$ cat config.mk
export PLATFORM = ihp-sg13g2
export DESIGN_NAME = robsmult_param
export DESIGN_NICKNAME = d
export VERILOG_FILES = /design/src/rtl/robsmult_param.sv
export SDC_FILE = /design/constraint.sdc
export NUM_CORES = 1
export LEC_CHECK = 0
export BUFFER_PORTS_ARGS = -buffer_cell sg13g2_buf_2
export CORE_MARGIN = 25
export CORE_UTILIZATION = 40
export DETAILED_ROUTE_END_ITERATION = 8
export PLACE_DENSITY = 0.56
export SYNTH_ARGS = -nofsm -noshare
export SYNTH_HDL_FRONTEND = slang
export SYNTH_SLANG_ARGS = --single-unit
$ cat constraint.sdc
create_clock -name clk -period 2 [get_ports clk]
set_input_delay 0.1 -clock clk [delete_from_list [all_inputs] [get_ports clk]]
set_output_delay 0.1 -clock clk [all_outputs]
set_load 0.01 [all_outputs]
$ cat src/rtl/robsmult_param.sv
// Sequential Robertson shift-add multiplier, signed or unsigned per operation; W+1 clocks start-to-done.
// No backpressure: ready drops while an operation runs, and a start seen while ready is low is dropped.
module robsmult_param #(
  parameter int W = 8
) (
  input  logic           clk,
  input  logic           reset,
  input  logic           start,
  input  logic           signed_mode,
  input  logic [W-1:0]   multiplier,
  input  logic [W-1:0]   multiplicand,
  output logic           ready,
  output logic [2*W-1:0] product,
  output logic           done
);

  localparam int CW = $clog2(W + 1);

  typedef enum logic [1:0] {IDLE, RUN, DONE} state_t;

  state_t        state;
  logic [W:0]    acc;
  logic [W-1:0]  q;
  logic [W-1:0]  mcand;
  logic          smode;
  logic [CW-1:0] cnt;

  logic [W:0]    ext;
  logic [W:0]    sum;
  logic          last;

  // The final step subtracts in signed mode: the multiplier's MSB has negative weight.
  always_comb begin
    ext  = smode ? {mcand[W-1], mcand} : {1'b0, mcand};
    last = (cnt == CW'(1));
    sum  = acc;
    if (q[0]) begin
      sum = (last && smode) ? (acc - ext) : (acc + ext);
    end
  end

  always_ff @(posedge clk or posedge reset) begin
    if (reset) begin
      state   <= IDLE;
      ready   <= 1'b1;
      done    <= 1'b0;
      product <= '0;
      acc     <= '0;
      q       <= '0;
      mcand   <= '0;
      smode   <= 1'b0;
      cnt     <= '0;
    end else begin
      done <= 1'b0;
      case (state)
        IDLE: begin
          if (start) begin
            acc   <= '0;
            q     <= multiplier;
            mcand <= multiplicand;
            smode <= signed_mode;
            cnt   <= CW'(W);
            ready <= 1'b0;
            state <= RUN;
          end
        end
        RUN: begin
          // Unsigned: the W+1-bit sum's carry drops into bit W-1 and a zero fills the top.
          acc <= {smode & sum[W], sum[W:1]};
          q   <= {sum[0], q[W-1:1]};
          cnt <= cnt - CW'(1);
          if (last) begin
            ready <= 1'b1;
            state <= DONE;
          end
        end
        DONE: begin
          product <= {acc[W-1:0], q};
          done    <= 1'b1;
          if (start) begin
            acc   <= '0;
            q     <= multiplier;
            mcand <= multiplicand;
            smode <= signed_mode;
            cnt   <= CW'(W);
            ready <= 1'b0;
            state <= RUN;
          end else begin
            state <= IDLE;
          end
        end
        default: begin
          ready <= 1'b1;
          state <= IDLE;
        end
      endcase
    end
  end

endmodule
$ cat ihp-sg13g2_excerpts/config.mk
# Excerpt of ihp-sg13g2/config.mk
# A value set with ?= is a default, which the design's own settings replace.
export DONT_USE_CELLS += \
sg13g2_lgcp_1 \
sg13g2_sighold \
sg13g2_slgcp_1 \
sg13g2_dfrbp_2
export CORE_MARGIN ?= 17.5
export PLACE_DENSITY ?= 0.65
export MIN_ROUTING_LAYER    ?= Metal2
export MAX_ROUTING_LAYER    ?= Metal5
$ cat ihp-sg13g2_excerpts/tech.lef
# Excerpt of ihp-sg13g2/lef/sg13g2_tech.lef
LAYER Metal2
  TYPE ROUTING ;
  DIRECTION VERTICAL ;
  PITCH 0.48 ;
  WIDTH 0.20 ;
END Metal2
LAYER Metal3
  TYPE ROUTING ;
  DIRECTION HORIZONTAL ;
  PITCH 0.42 ;
  WIDTH 0.20 ;
END Metal3
LAYER Metal4
  TYPE ROUTING ;
  DIRECTION VERTICAL ;
  PITCH 0.48 ;
  WIDTH 0.20 ;
END Metal4
LAYER Metal5
  TYPE ROUTING ;
  DIRECTION HORIZONTAL ;
  PITCH 0.42 ;
  WIDTH 0.20 ;
END Metal5
# Excerpt of ihp-sg13g2/lef/sg13g2_stdcell.lef
SITE CoreSite
  CLASS CORE ;
  SIZE 0.48 BY 3.78 ;
END CoreSite
$ cat ihp-sg13g2_excerpts/setRC.tcl
# Excerpt of ihp-sg13g2/setRC.tcl
# Resistance in kohm and capacitance in pF, per um of wire. Final timing uses extracted values instead.
set_layer_rc -layer Metal2 -resistance 2.53519E-03 -capacitance 1.69121E-04
set_layer_rc -layer Metal3 -resistance 1.54329E-03 -capacitance 1.82832E-04
set_layer_rc -layer Metal4 -resistance 6.31424E-04 -capacitance 1.66454E-04
set_layer_rc -layer Metal5 -resistance 6.84051E-04 -capacitance 8.57431E-05
set_wire_rc -signal -resistance 2.07259E-03 -capacitance 1.73072E-04
set_wire_rc -clock -resistance 2.48603E-03 -capacitance 1.44812E-04
$ cat ihp-sg13g2_excerpts/cells.lib
/* Excerpt of the cell library that the flow read, with its values unchanged. Cells: for some kinds
   of gate, the type with the most instances after synthesis of the first run. It also covers part
   of the worst setup path after synthesis of the first run. Some of that path's arcs have their
   delay table, with only the index points near the path's slews and loads. Of an arc's conditions,
   only those that set its delay on the path are kept. Other cells, attributes and tables are
   omitted. */
/* ihp-sg13g2/lib/sg13g2_stdcell_typ_1p20V_25C.lib */
library (sg13g2_stdcell_typ_1p20V_25C) {
  delay_model : table_lookup;
  capacitive_load_unit (1,pf);
  leakage_power_unit : "1pW";
  time_unit : "1ns";
  voltage_unit : "1V";
  nom_temperature : 25;
  nom_voltage : 1.2;
  operating_conditions (sg13g2_stdcell_typ_1p20V_25C) {
    process : 1;
    temperature : 25;
    voltage : 1.2;
  }
  lu_table_template (TIMING_DELAY_7x7ds1) {
    variable_1 : input_net_transition;
    variable_2 : total_output_net_capacitance;
  }
  cell (sg13g2_a221oi_1) {
    area : 14.5152;
    pin (Y) {
      direction : "output";
      function : "!((A1*A2)+(B1*B2)+C1)";
      max_capacitance : 0.3;
      timing () {
        related_pin : "B2";
        timing_sense : negative_unate;
        timing_type : combinational;
        when : "(A1 * !A2 * B1 * !C1)";
        cell_rise (TIMING_DELAY_7x7ds1) {
          index_1 ("0.0186, 0.0966");
          index_2 ("0.001, 0.0234");
          values ( \
            "0.107336, 0.3069", \
            "0.136267, 0.33759" \
          );
        }
      }
    }
    pin (A1) {
      direction : "input";
      capacitance : 0.00296655;
    }
    pin (A2) {
      direction : "input";
      capacitance : 0.00300247;
    }
    pin (B1) {
      direction : "input";
      capacitance : 0.00292453;
    }
    pin (B2) {
      direction : "input";
      capacitance : 0.00302059;
    }
    pin (C1) {
      direction : "input";
      capacitance : 0.0028559;
    }
  }
  cell (sg13g2_dfrbpq_1) {
    area : 48.9888;
    cell_leakage_power : 510.516;
    pin (Q) {
      direction : "output";
      function : "IQ";
      max_capacitance : 0.3;
    }
    pin (CLK) {
      direction : "input";
      capacitance : 0.00276968;
    }
    pin (D) {
      direction : "input";
      capacitance : 0.00141962;
    }
    pin (RESET_B) {
      direction : "input";
      capacitance : 0.00508666;
    }
    ff (IQ,IQN) {
      clear : "RESET_B'";
      clocked_on : "CLK";
      next_state : "D";
    }
  }
  cell (sg13g2_mux2_1) {
    area : 18.144;
    cell_leakage_power : 246.339;
    pin (X) {
      direction : "output";
      function : "(!S*A0)+(S*A1)";
      max_capacitance : 0.3;
    }
    pin (A0) {
      direction : "input";
      capacitance : 0.00278055;
    }
    pin (A1) {
      direction : "input";
      capacitance : 0.00288461;
    }
    pin (S) {
      direction : "input";
      capacitance : 0.00505031;
    }
  }
  cell (sg13g2_nand2_1) {
    area : 7.2576;
    cell_leakage_power : 81.2456;
    pin (Y) {
      direction : "output";
      function : "!(A*B)";
      max_capacitance : 0.3;
    }
    pin (A) {
      direction : "input";
      capacitance : 0.00288593;
    }
    pin (B) {
      direction : "input";
      capacitance : 0.00297812;
    }
  }
  cell (sg13g2_nand4_1) {
    area : 10.8864;
    pin (Y) {
      direction : "output";
      function : "!(A*B*C*D)";
      max_capacitance : 0.3;
      timing () {
        related_pin : "B";
        timing_sense : negative_unate;
        timing_type : combinational;
        cell_fall (TIMING_DELAY_7x7ds1) {
          index_1 ("0.0186, 0.0966");
          index_2 ("0.001, 0.0234, 0.039");
          values ( \
            "0.0712232, 0.249198, 0.371532", \
            "0.0971045, 0.281225, 0.404159" \
          );
        }
      }
    }
    pin (A) {
      direction : "input";
      capacitance : 0.00287103;
    }
    pin (B) {
      direction : "input";
      capacitance : 0.00301034;
    }
    pin (C) {
      direction : "input";
      capacitance : 0.00302907;
    }
    pin (D) {
      direction : "input";
      capacitance : 0.00299934;
    }
  }
  cell (sg13g2_o21ai_1) {
    area : 9.072;
    pin (Y) {
      direction : "output";
      function : "!((A1+A2)*B1)";
      max_capacitance : 0.3;
      timing () {
        related_pin : "A1";
        timing_sense : negative_unate;
        timing_type : combinational;
        cell_rise (TIMING_DELAY_7x7ds1) {
          index_1 ("0.0186, 0.0966");
          index_2 ("0.001, 0.0234");
          values ( \
            "0.0668415, 0.223627", \
            "0.0953483, 0.256032" \
          );
        }
      }
    }
    pin (A1) {
      direction : "input";
      capacitance : 0.00337155;
    }
    pin (A2) {
      direction : "input";
      capacitance : 0.0033406;
    }
    pin (B1) {
      direction : "input";
      capacitance : 0.00320963;
    }
  }
  cell (sg13g2_or4_1) {
    area : 14.5152;
    pin (X) {
      direction : "output";
      function : "(A+B+C+D)";
      max_capacitance : 0.3;
      timing () {
        related_pin : "B";
        timing_sense : positive_unate;
        timing_type : combinational;
        cell_fall (TIMING_DELAY_7x7ds1) {
          index_1 ("0.0186, 0.0966, 0.174");
          index_2 ("0.001, 0.0234");
          values ( \
            "0.181325, 0.268258", \
            "0.207851, 0.294941", \
            "0.227657, 0.315357" \
          );
        }
      }
    }
    pin (A) {
      direction : "input";
      capacitance : 0.00258785;
    }
    pin (B) {
      direction : "input";
      capacitance : 0.00249715;
    }
    pin (C) {
      direction : "input";
      capacitance : 0.00246439;
    }
    pin (D) {
      direction : "input";
      capacitance : 0.00238229;
    }
  }
}
### The excerpt's cells in the synthesized netlist of the first run

Instances and area
* dfrbpq_1: number 50, area of all instances 2449.4 um^2
* nand2_1: number 40, area of all instances 290.3 um^2
* mux2_1: number 24, area of all instances 435.5 um^2
* o21ai_1: number 17, area of all instances 154.2 um^2
* nand4_1: number 4, area of all instances 43.5 um^2
* a221oi_1: number 3, area of all instances 43.5 um^2
* or4_1: number 2, area of all instances 29.0 um^2
* types not in the excerpt (20): number 124, area of all instances 1229.6 um^2
* total: number 264, area of all instances 4675.2 um^2

### Slew, load and delay along the worst setup path after synthesis of the first run

Ideal clock, no wire load.

* path kind: reg-to-reg
* clock arrival at the launching flip-flop: 0.0000 ns

Arcs
* dfrbpq_1: arc CLK->Q, edge in and out rise->fall, input transition 0.0000 ns, fanout 3, load capacitance 0.0119 pF, cell delay 0.1721 ns
* nor2_2: arc A->Y, edge in and out fall->rise, input transition 0.0459 ns, fanout 2, load capacitance 0.0057 pF, cell delay 0.0621 ns
* nand4_1: arc D->Y, edge in and out rise->fall, input transition 0.0461 ns, fanout 1, load capacitance 0.0036 pF, cell delay 0.1124 ns
* buf_4: arc A->X, edge in and out fall->fall, input transition 0.0868 ns, fanout 8, load capacitance 0.0246 pF, cell delay 0.1117 ns
* a221oi_1: arc B2->Y, edge in and out fall->rise, input transition 0.0356 ns, fanout 4, load capacitance 0.0142 pF, cell delay 0.2310 ns
* a21oi_1: arc B1->Y, edge in and out rise->fall, input transition 0.2435 ns, fanout 2, load capacitance 0.0056 pF, cell delay 0.0862 ns
* or4_1: arc B->X, edge in and out fall->fall, input transition 0.0766 ns, fanout 5, load capacitance 0.0147 pF, cell delay 0.2544 ns
* nand4_1: arc D->Y, edge in and out fall->rise, input transition 0.0795 ns, fanout 1, load capacitance 0.0025 pF, cell delay 0.0653 ns
* and4_2: arc B->X, edge in and out rise->rise, input transition 0.0532 ns, fanout 4, load capacitance 0.0148 pF, cell delay 0.1995 ns
* a21o_1: arc B1->X, edge in and out rise->rise, input transition 0.0651 ns, fanout 1, load capacitance 0.0031 pF, cell delay 0.0795 ns
* nand4_1: arc B->Y, edge in and out rise->fall, input transition 0.0294 ns, fanout 1, load capacitance 0.0050 pF, cell delay 0.1072 ns
* xor2_1: arc B->X, edge in and out fall->fall, input transition 0.0964 ns, fanout 2, load capacitance 0.0064 pF, cell delay 0.1272 ns
* o21ai_1: arc A1->Y, edge in and out fall->rise, input transition 0.0699 ns, fanout 1, load capacitance 0.0014 pF, cell delay 0.0885 ns

* arrival: 1.6972 ns
* required time: 1.8726 ns
* setup slack: 0.1754 ns

==> key figures, run 1 <==
Detailed routing
  – Detail Route Antenna Nets: 0
  – DR WL Metal3: 3700 um
  – Vias post-DR: 1,928
  – DR iter-0 viols: 84
  – Metal4 WL post-DR: 107 um
  – DR pass1 iterations: 4
  – # DRC: 0
  – DR vias/cell: 5.70
  – WL Metal2: 3960 um
  – WL final: 7770 um
  – Wirelength per Cell: 23.0 um

Global routing
  – Pin count of the biggest net entering global routing: 9
  – Total track usage: 4.48%
  – Initial antenna violation count: 0
  – First-pass GRT wire length: 12,400 um
  – Vias in the first global route: 1,972
  – Grt ovf: 0

Timing
  – Fin crit share: 92.3%
  – Pins over their fanout limit: 0
  – Setup WS post-layout: 0.154 ns
  – Slew @ Worst Pin: 0.296 ns
  – Fmax: 542 MHz
  – Skew final: 0.00677 ns
  – Minimum clock period: 1.85 ns
  – RSZ-0062 raised after global routing: true
  – Hold slack: 0.0258 ns
  – Final setup fails: 0
  – Final hold violation count: 0
  – Pins over their slew limit: 0
  – Slew HR: 88.2%

Power and ir drop
  – Pleak: 0.399 uW
  – Pwr dens: 781 mW/mm^2
  – VDD IR-drop max: 6520 uV

Placement
  – Placed cells: 315
  – Dpl hpwl: 6140 um
  – Post-DP Area: 0.00511 sq mm
  – Port buffer count: 37
  – Setup Slack @ Placement: 0.0659 ns
  – Global placer's final weighted congestion: 0.462

Synth
  – Yosys warns: 1
  – Post-synth net total: 284
  – Most common flop cell mapped by yosys: dfrbpq_1
  – Mean Syn Cell Area: 17.7 sq um
  – Yosys cell types: 27
  – Netlist Area Pre-Place: 0.00468 sq mm
  – Seq/Total Area, Yosys: 52.4%
  – Commonest cells post-synth: dfrbpq_1, nand2_1, mux2_1
  – Area leader, netlist: dfrbpq_1
  – Synth top area cells: dfrbpq_1, mux2_1, nand2_1, xnor2_1, o21ai_1
  – Count leader, synth: dfrbpq_1
  – Cells after Synth: 264
  – Synth top area share: 52.4%
  – Flops & latches, synth: 50

Finish
  – Net count, final: 354
  – # diodes: 0
  – Fin area: 0.00534 sq mm
  – Area growth syn-to-layout: 14.3%
  – Finished Core Util: 47.0%
  – # fillers: 697
  – Share of cells above drive strength 1: 16.0%
  – Fin cells: 338

Clock tree
  – CTS tree: built
  – Root Driver: buf_4
  – Sinks on Clock Net: 50
  – H-tree levels: 3
  – Maximum clock path buffer count: 2
  – Skew-Pair Late Insertion Delay: 0.23 ns
  – Hold buffer count at CTS: 0
  – CTS clk-pin slew, worst paths: 0.05 ns
  – TritonCTS buffer count: 9

Floorplanning
  – Die Area: 0.0250 sq mm
  – Tap Cells: 0
  – Core Region: 0.0114 sq mm
  – Initial Util: 41.1%
  – Die H: 158 um
  – Die Width: 158 um
  – # IOs: 38
  – Site Rows: 28

Critical path
  – Worst EP arrival: 1.94 ns
  – Data required, critical path: 2.10 ns
  – Crit path max fanout: 7
  – CP endpoint kind: flop
  – Worst Reg-to-Reg Cells: 11
  – Setup slack, reg-to-reg: 0.15 ns
  – Crit Path Category: flop to flop
  – Worst setup SP type: flop

Status
  – Status: completed

Hold path
  – Hold path depth: 3
  – Min-Delay Path Class: input port to flop

Run
  – Max_cap viols: 0
-- worst max-delay path, stage by stage (launching register included) --
cell and delay [ns]:
dfrbpq_1 0.24, or4_1 0.26, nor4_1 0.16, nand2b_1 0.13
xnor2_1 0.17, inv_1 0.12, nand3_1 0.07, nand3_1 0.08
a21oi_1 0.09, nand4_1 0.15, xor2_1 0.14, o21ai_1 0.09
-- logic make-up after synthesis --
| family | Yosys count | share of synthesized area [%] |
|---|---|---|
| compound gates | 47 | 10.3 |
| xor+xnor | 20 | 6.21 |
| buf+inv | 25 | 3.57 |
| flops | 50 | 52.4 |
| mux | 24 | 9.31 |
| simple gates | 98 | 18.2 |
-- power by group --
group	switching, uW	internal [uW]
Clock	219	175
Combinational	788	790
Sequential	224	1980
-- state kept, by name, summed over array words and instances (netlist names) --
register and count:
acc 9, cnt 4, done 1, mcand 8, product 16, q 8, ready 1, smode 1
state 2
-- stage by stage --
stage	TNS, ns	power (uW)
2_1_floorplan	0	3350
3_3_place_gp	0	3740
3_5_place_dp	0	3770
4_1_cts	0	4160
5_1_grt	-0.00591	4470
6_report	0	4170
-- routing by layer --
layer / track usage, % / part of all wire [%] / up-vias
Metal1: - / - / 1089
Metal2: 10.8 / 51 / 825
Metal3: 7.49 / 48 / 14
Metal4: 0 / 1.4 / 0
Metal5: 0 / 0 / -
-- cells in the final DEF (no fill, tap or decap), drive strengths merged --
cell type  count
and4           1
a21oi          9
xnor2         11
a22oi         14
and3           4
mux2          24
nor3           2
nor2b          5
nand3          5
nand2         40
o21ai         17
nand3b         4
inv           20
nand2b         7
dfrbpq        50
nand4          4
nor2          14
xor2           9
a21o           4
nor4           1
and2           9
or4            2
buf           79
a221oi         3
-- area by class of cell --
| class | instances | area, sq um | share of cell area [%] |
|---|---|---|---|
| clock buffer | 9 | 131 | 2.44 |
| clock inverter | 6 | 32.7 | 0.611 |
| inverter | 14 | 78.0 | 1.46 |
| multi-input combinational | 189 | 2060 | 38.6 |
| sequential | 50 | 2450 | 45.9 |
| timing repair buffer | 70 | 584 | 10.9 |
-- repair_timing --
item                                    in CTS  in global routing
resized for setup                            0                  4
endpoints found under the setup margin       0                  4
hold endpoints to repair                     0                  0
setup buffers                                0                  8
-- worst paths after layout --
kind                                       from           to
worst max register to register         mcand[0]       acc[7]
min in group asynchronous                 reset       acc[1]
worst min-delay path            multiplicand[5]     mcand[5]
worst max-delay path                   mcand[0]       acc[7]
max in group asynchronous                 reset         q[4]
worst min register to register      product[10]  product[10]
(Power assumes the default switching activity.)
==> inputs of run 2 (changes only) <==
Settings changed: BUFFER_PORTS_ARGS -buffer_cell sg13g2_buf_2 to -buffer_cell sg13g2_buf_1, GPL_TIMING_DRIVEN set to 0.
==> key figures, run 2 (synthesis results as in run 1) <==
Detailed routing
  – # DRC: 0
  – DR pass1 iterations: 4
  – Wirelength per Cell: 25.5 um
  – DR iter-0 viols: 110
  – Vias post-DR: 2,067
  – Detail Route Antenna Nets: 0
  – DR vias/cell: 5.82
  – WL final: 9040 um

Critical path
  – Reg2reg start: mcand[0]
  – Crit path max fanout: 8
  – CP endpoint kind: flop
  – Worst Reg-to-Reg Cells: 14
  – Worst setup SP type: flop
  – Crit Path Category: flop to flop
  – Worst EP arrival: 2.06 ns
  – Data required, critical path: 2.12 ns
  – Setup slack, reg-to-reg: 0.06 ns
  – Worst r2r dst: acc[8]

Clock tree
  – H-tree levels: 3
  – Maximum clock path buffer count: 2
  – Root Driver: buf_4
  – TritonCTS buffer count: 9
  – CTS clk-pin slew, worst paths: 0.06 ns
  – Skew-Pair Late Insertion Delay: 0.24 ns
  – CTS tree: built
  – Sinks on Clock Net: 50

Timing
  – Fmax: 515 MHz
  – Minimum clock period: 1.94 ns
  – RSZ-0062 raised after global routing: true
  – Final setup fails: 0
  – Slew HR: 83.3%
  – Final hold violation count: 0
  – Slew @ Worst Pin: 0.418 ns
  – Fin crit share: 97.2%
  – Final TNS setup: 0 ns
  – Setup WS post-layout: 0.0569 ns
  – Skew final: 0.00982 ns
  – Pins over their fanout limit: 0
  – Pins over their slew limit: 0

Global routing
  – Total track usage: 5.09%
  – Vias in the first global route: 2,086
  – Grt ovf: 0
  – Pin count of the biggest net entering global routing: 9
  – Initial antenna violation count: 0
  – First-pass GRT wire length: 13,700 um

Hold path
  – Hold path depth: 2
  – Min-Delay Path Class: input port to flop
  – Worst Hold Path EP: smode
  – Hold path startpoint: signed_mode

Finish
  – Most frequent cells in the layout: buf_1, dfrbpq_1, nand2_1
  – Net count, final: 371
  – Biggest regs: product: 16 flops, acc: 9 flops
  – # fillers: 688
  – Fin area: 0.00548 sq mm
  – Area growth syn-to-layout: 17.1%
  – Share of cells above drive strength 1: 7.61%
  – # diodes: 0
  – Largest register FFs: 16
  – Commonest non-fill, non-tap cell in the layout: buf_1
  – Largest Register: product
  – Finished Core Util: 48.1%
  – Fin cells: 355

Floorplanning
  – Core Region: 0.0114 sq mm
  – Initial Util: 41.1%
  – Die Area: 0.0250 sq mm
  – Site Rows: 28
  – Die Width: 158 um
  – # IOs: 38
  – Tap Cells: 0
  – Die H: 158 um

Placement
  – Dpl hpwl: 6690 um
  – Post-DP Area: 0.00507 sq mm
  – Port buffer count: 37
  – Setup Slack @ Placement: -0.106 ns
  – Placed cells: 319
  – Global placer's final weighted congestion: 0.462

Run
  – Max_cap viols: 0

Power and ir drop
  – VDD IR-drop max: 20,100 uV
  – Pleak: 0.392 uW
  – Pwr dens: 797 mW/mm^2

Status
  – Status: completed
run 2: stage by stage:
step | power, uW | hold WS (ns)
3_3_place_gp | 3690 | 0.260
3_5_place_dp | 3770 | 0.257
6_report | 4360 | 0.0409
2_1_floorplan | 3350 | 0.196
5_1_grt | 4660 | 0.0127
4_1_cts | 4220 | 0.0298
run 2: area by class of cell:
cell class	instances	area [sq um]	share of cell area (%)
sequential	50	2460	44.9
multi-input combinational	189	2090	38.2
timing repair buffer	78	610	11.1
clock buffer	9	131	2.39
inverter	14	78.0	1.42
buffer	9	74.4	1.36
clock inverter	6	32.7	0.596
run 2: timing repair:
item | in CTS | in global routing
setup buffers | 5 | 17
hold buffers | 1 | 0
resized for setup | 4 | 13
pin swaps | 3 | 16
setup endpoints to repair | 4 | 4
hold endpoints to repair | 1 | 0
run 2: worst max path at each step:
stage,start,endpoint,slack [ns],cells after the start
final,mcand[0],acc[8],0.06,14
after global routing,cnt[2],acc[8],-0.09,13
after global placement,cnt[3],acc[8],-0.05,12
after detailed placement,mcand[0],acc[8],-0.11,13
after CTS,smode,acc[8],0.01,11
after floorplan,cnt[3],acc[8],0.18,12
run 2: routing by layer:
layer	wire (um)	up-vias	GRT usage, %
Metal4	61	0	0
Metal3	4190	22	8.74
Metal5	0	-	0
Metal1	-	1127	-
Metal2	4790	918	12.0
run 2: critical path, cell delays in order, from the launching register on:
cell	delay, ns
dfrbpq_1	0.17
buf_2	0.08
buf_8	0.09
nor3_2	0.10
nor2_1	0.05
a221oi_1	0.13
buf_2	0.12
nor2_2	0.03
or4_1	0.28
nand4_1	0.08
and4_2	0.21
a21o_1	0.08
nand4_1	0.15
xor2_1	0.15
o21ai_1	0.10
run 2: report_power, final:
group	internal [uW]	switching (uW)	total, uW
registers	1980	223	2200
clock network	175	233	409
logic	856	896	1750
total	3010	1350	4360
==> inputs of run 3 (changes only) <==
Settings changed: CELL_PAD_IN_SITES_DETAIL_PLACEMENT set to 1, CELL_PAD_IN_SITES_GLOBAL_PLACEMENT set to 1, CTS_CLUSTER_DIAMETER set to 120, PLACE_DENSITY 0.56 to 0.68.
==> key figures, run 3 (synthesis results as in run 1) <==
Timing
  – Minimum clock period: 1.91 ns
  – RSZ-0062 raised after global routing: true
  – Skew final: 0.00689 ns
  – Slew HR: 85.2%
  – Final TNS setup: 0 ns
  – Slew @ Worst Pin: 0.371 ns
  – Hold slack: 0.0426 ns
  – Final hold violation count: 0
  – Final setup fails: 0
  – Pins over their fanout limit: 0
  – Pins over their slew limit: 0
  – Fin crit share: 95.7%
  – Fmax: 522 MHz

Global routing
  – Initial antenna violation count: 0
  – Total track usage: 5.69%
  – First-pass GRT wire length: 15,400 um
  – Grt ovf: 0
  – Pin count of the biggest net entering global routing: 9
  – Vias in the first global route: 2,207

Detailed routing
  – Metal4 WL post-DR: 60 um
  – DR iter-0 viols: 53
  – WL Metal2: 5760 um
  – Vias post-DR: 2,095
  – DR vias/cell: 5.93
  – WL final: 9970 um
  – DR top layer: Metal4
  – # DRC: 0
  – Wirelength per Cell: 28.2 um
  – DR pass1 iterations: 4
  – DR WL Metal3: 4150 um
  – Detail Route Antenna Nets: 0

Placement
  – Dpl hpwl: 7480 um
  – Global placer's final weighted congestion: 0.461
  – Port buffer count: 37
  – Placed cells: 319

Finish
  – Share of cells above drive strength 1: 9.63%
  – Most frequent cells in the layout: buf_1, dfrbpq_1, nand2_1
  – Largest Register: product
  – Biggest regs: product: 16 flops, acc: 9 flops
  – Fin cells: 353
  – Commonest non-fill, non-tap cell in the layout: buf_1
  – # fillers: 781
  – Area growth syn-to-layout: 17.1%
  – Largest register FFs: 16
  – Net count, final: 369
  – # diodes: 0

Hold path
  – Hold path startpoint: multiplicand[7]
  – Hold path depth: 2
  – Worst Hold Path EP: mcand[7]
  – Min-Delay Path Class: input port to flop

Critical path
  – Worst r2r dst: acc[8]
  – Crit Path Category: flop to flop
  – Setup slack, reg-to-reg: 0.09 ns
  – Worst Reg-to-Reg Cells: 14
  – Crit path max fanout: 8
  – Data required, critical path: 2.11 ns
  – Worst EP arrival: 2.03 ns
  – Reg2reg start: mcand[0]
  – CP endpoint kind: flop
  – Worst setup SP type: flop

Floorplanning
  – Core Region: 0.0114 sq mm
  – Initial Util: 41.1%
  – Die H: 158 um
  – Die Width: 158 um
  – # IOs: 38
  – Tap Cells: 0
  – Die Area: 0.0250 sq mm
  – Site Rows: 28

Clock tree
  – Skew-Pair Late Insertion Delay: 0.24 ns
  – Root Driver: buf_4
  – CTS tree: built
  – TritonCTS buffer count: 9
  – H-tree levels: 3
  – Hold buffer count at CTS: 0
  – CTS clk-pin slew, worst paths: 0.05 ns
  – Sinks on Clock Net: 50
  – Maximum clock path buffer count: 2

Power and ir drop
  – Logic pwr share: 40.5%
  – Clock Power Share: 9.2%
  – Switch share: 31.6%
  – PnR Total Power: 4410 uW
  – Pleak: 0.365 uW
  – Internal power: 3010 uW
  – VDD IR-drop max: 6740 uV
  – Pwr dens: 805 mW/mm^2
  – Part of the power in registers: 50.3%
  – Net switching power: 1390 uW

Status
  – Status: completed

Run
  – Max_cap viols: 0
## run 3: changes by cell type in the layout (fill, tap and decap cells not counted), moves of 2 or more
cell | previous run | this run
buf_1 | 81 | 78
buf_2 | 2 | 4
nor2_1 | 11 | 9
nor2_2 | 3 | 5
## run 3: routing by layer
metal   vias to the layer above  GRT usage [%]
Metal1                     1119              -
Metal2                      961           15.1
Metal3                       15           8.42
Metal4                        0              0
Metal5                        -              0
## run 3: layout make-up
cell class | instances | area [sq um] | area share [%]
Sequential cell | 50 | 2460 | 44.9
Multi-Input combinational cell | 189 | 2110 | 38.5
Timing Repair Buffer | 77 | 599 | 10.9
Clock buffer | 9 | 131 | 2.39
Inverter | 14 | 83.5 | 1.52
Buffer | 8 | 65.3 | 1.19
Clock inverter | 6 | 32.7 | 0.597
## run 3: power by group through the flow
stage          combinational, uW  sequential [uW]  clock, uW
2_1_floorplan               1170             2180          0
3_3_place_gp                1500             2220          0
3_5_place_dp                1590             2230          0
4_1_cts                     1680             2210        416
5_1_grt                     1990             2260        454
6_report                    1780             2220        406
## run 3: repair_timing
action | 4_1_cts | 5_1_grt
setup endpoints to repair | 4 | 5
endpoints found under the hold margin | 0 | 0
pin swaps | 6 | 14
setup buffers | 8 | 14
resized for setup | 7 | 16
## run 3: worst max-delay path by stage
stage,start,endpoint,depth (start not counted)
after floorplan,cnt[3],acc[8],12
after global placement,smode,acc[7],11
after detailed placement,mcand[0],acc[8],13
after CTS,cnt[3],acc[8],13
after global routing,cnt[2],acc[7],13
final,mcand[0],acc[8],14
## run 3: per-stage QoR
| step | worst slack [ns] | instance area, sq um | util (%) |
|---|---|---|---|
| finish | 0.0853 | 5470 | 48.1 |
| floorplan | 0.175 | 4680 | - |
| global route | -0.0589 | 5470 | 48.1 |
| CTS | 0.00685 | 5320 | 46.7 |
| global placement | -0.0872 | 4940 | 43.4 |
| detailed placement | -0.160 | 5070 | 44.6 |
## run 3: worst max-delay path, cell delays in order (launching register included)
cell and delay (ns):
dfrbpq_1 0.24, buf_8 0.11, nor3_2 0.04, buf_1 0.07, and2_1 0.07, a221oi_1 0.09
buf_2 0.13, nor2_2 0.03, or4_1 0.27, o21ai_1 0.06, and4_2 0.22, a21o_1 0.09
nand4_1 0.12, xor2_1 0.14, o21ai_1 0.10
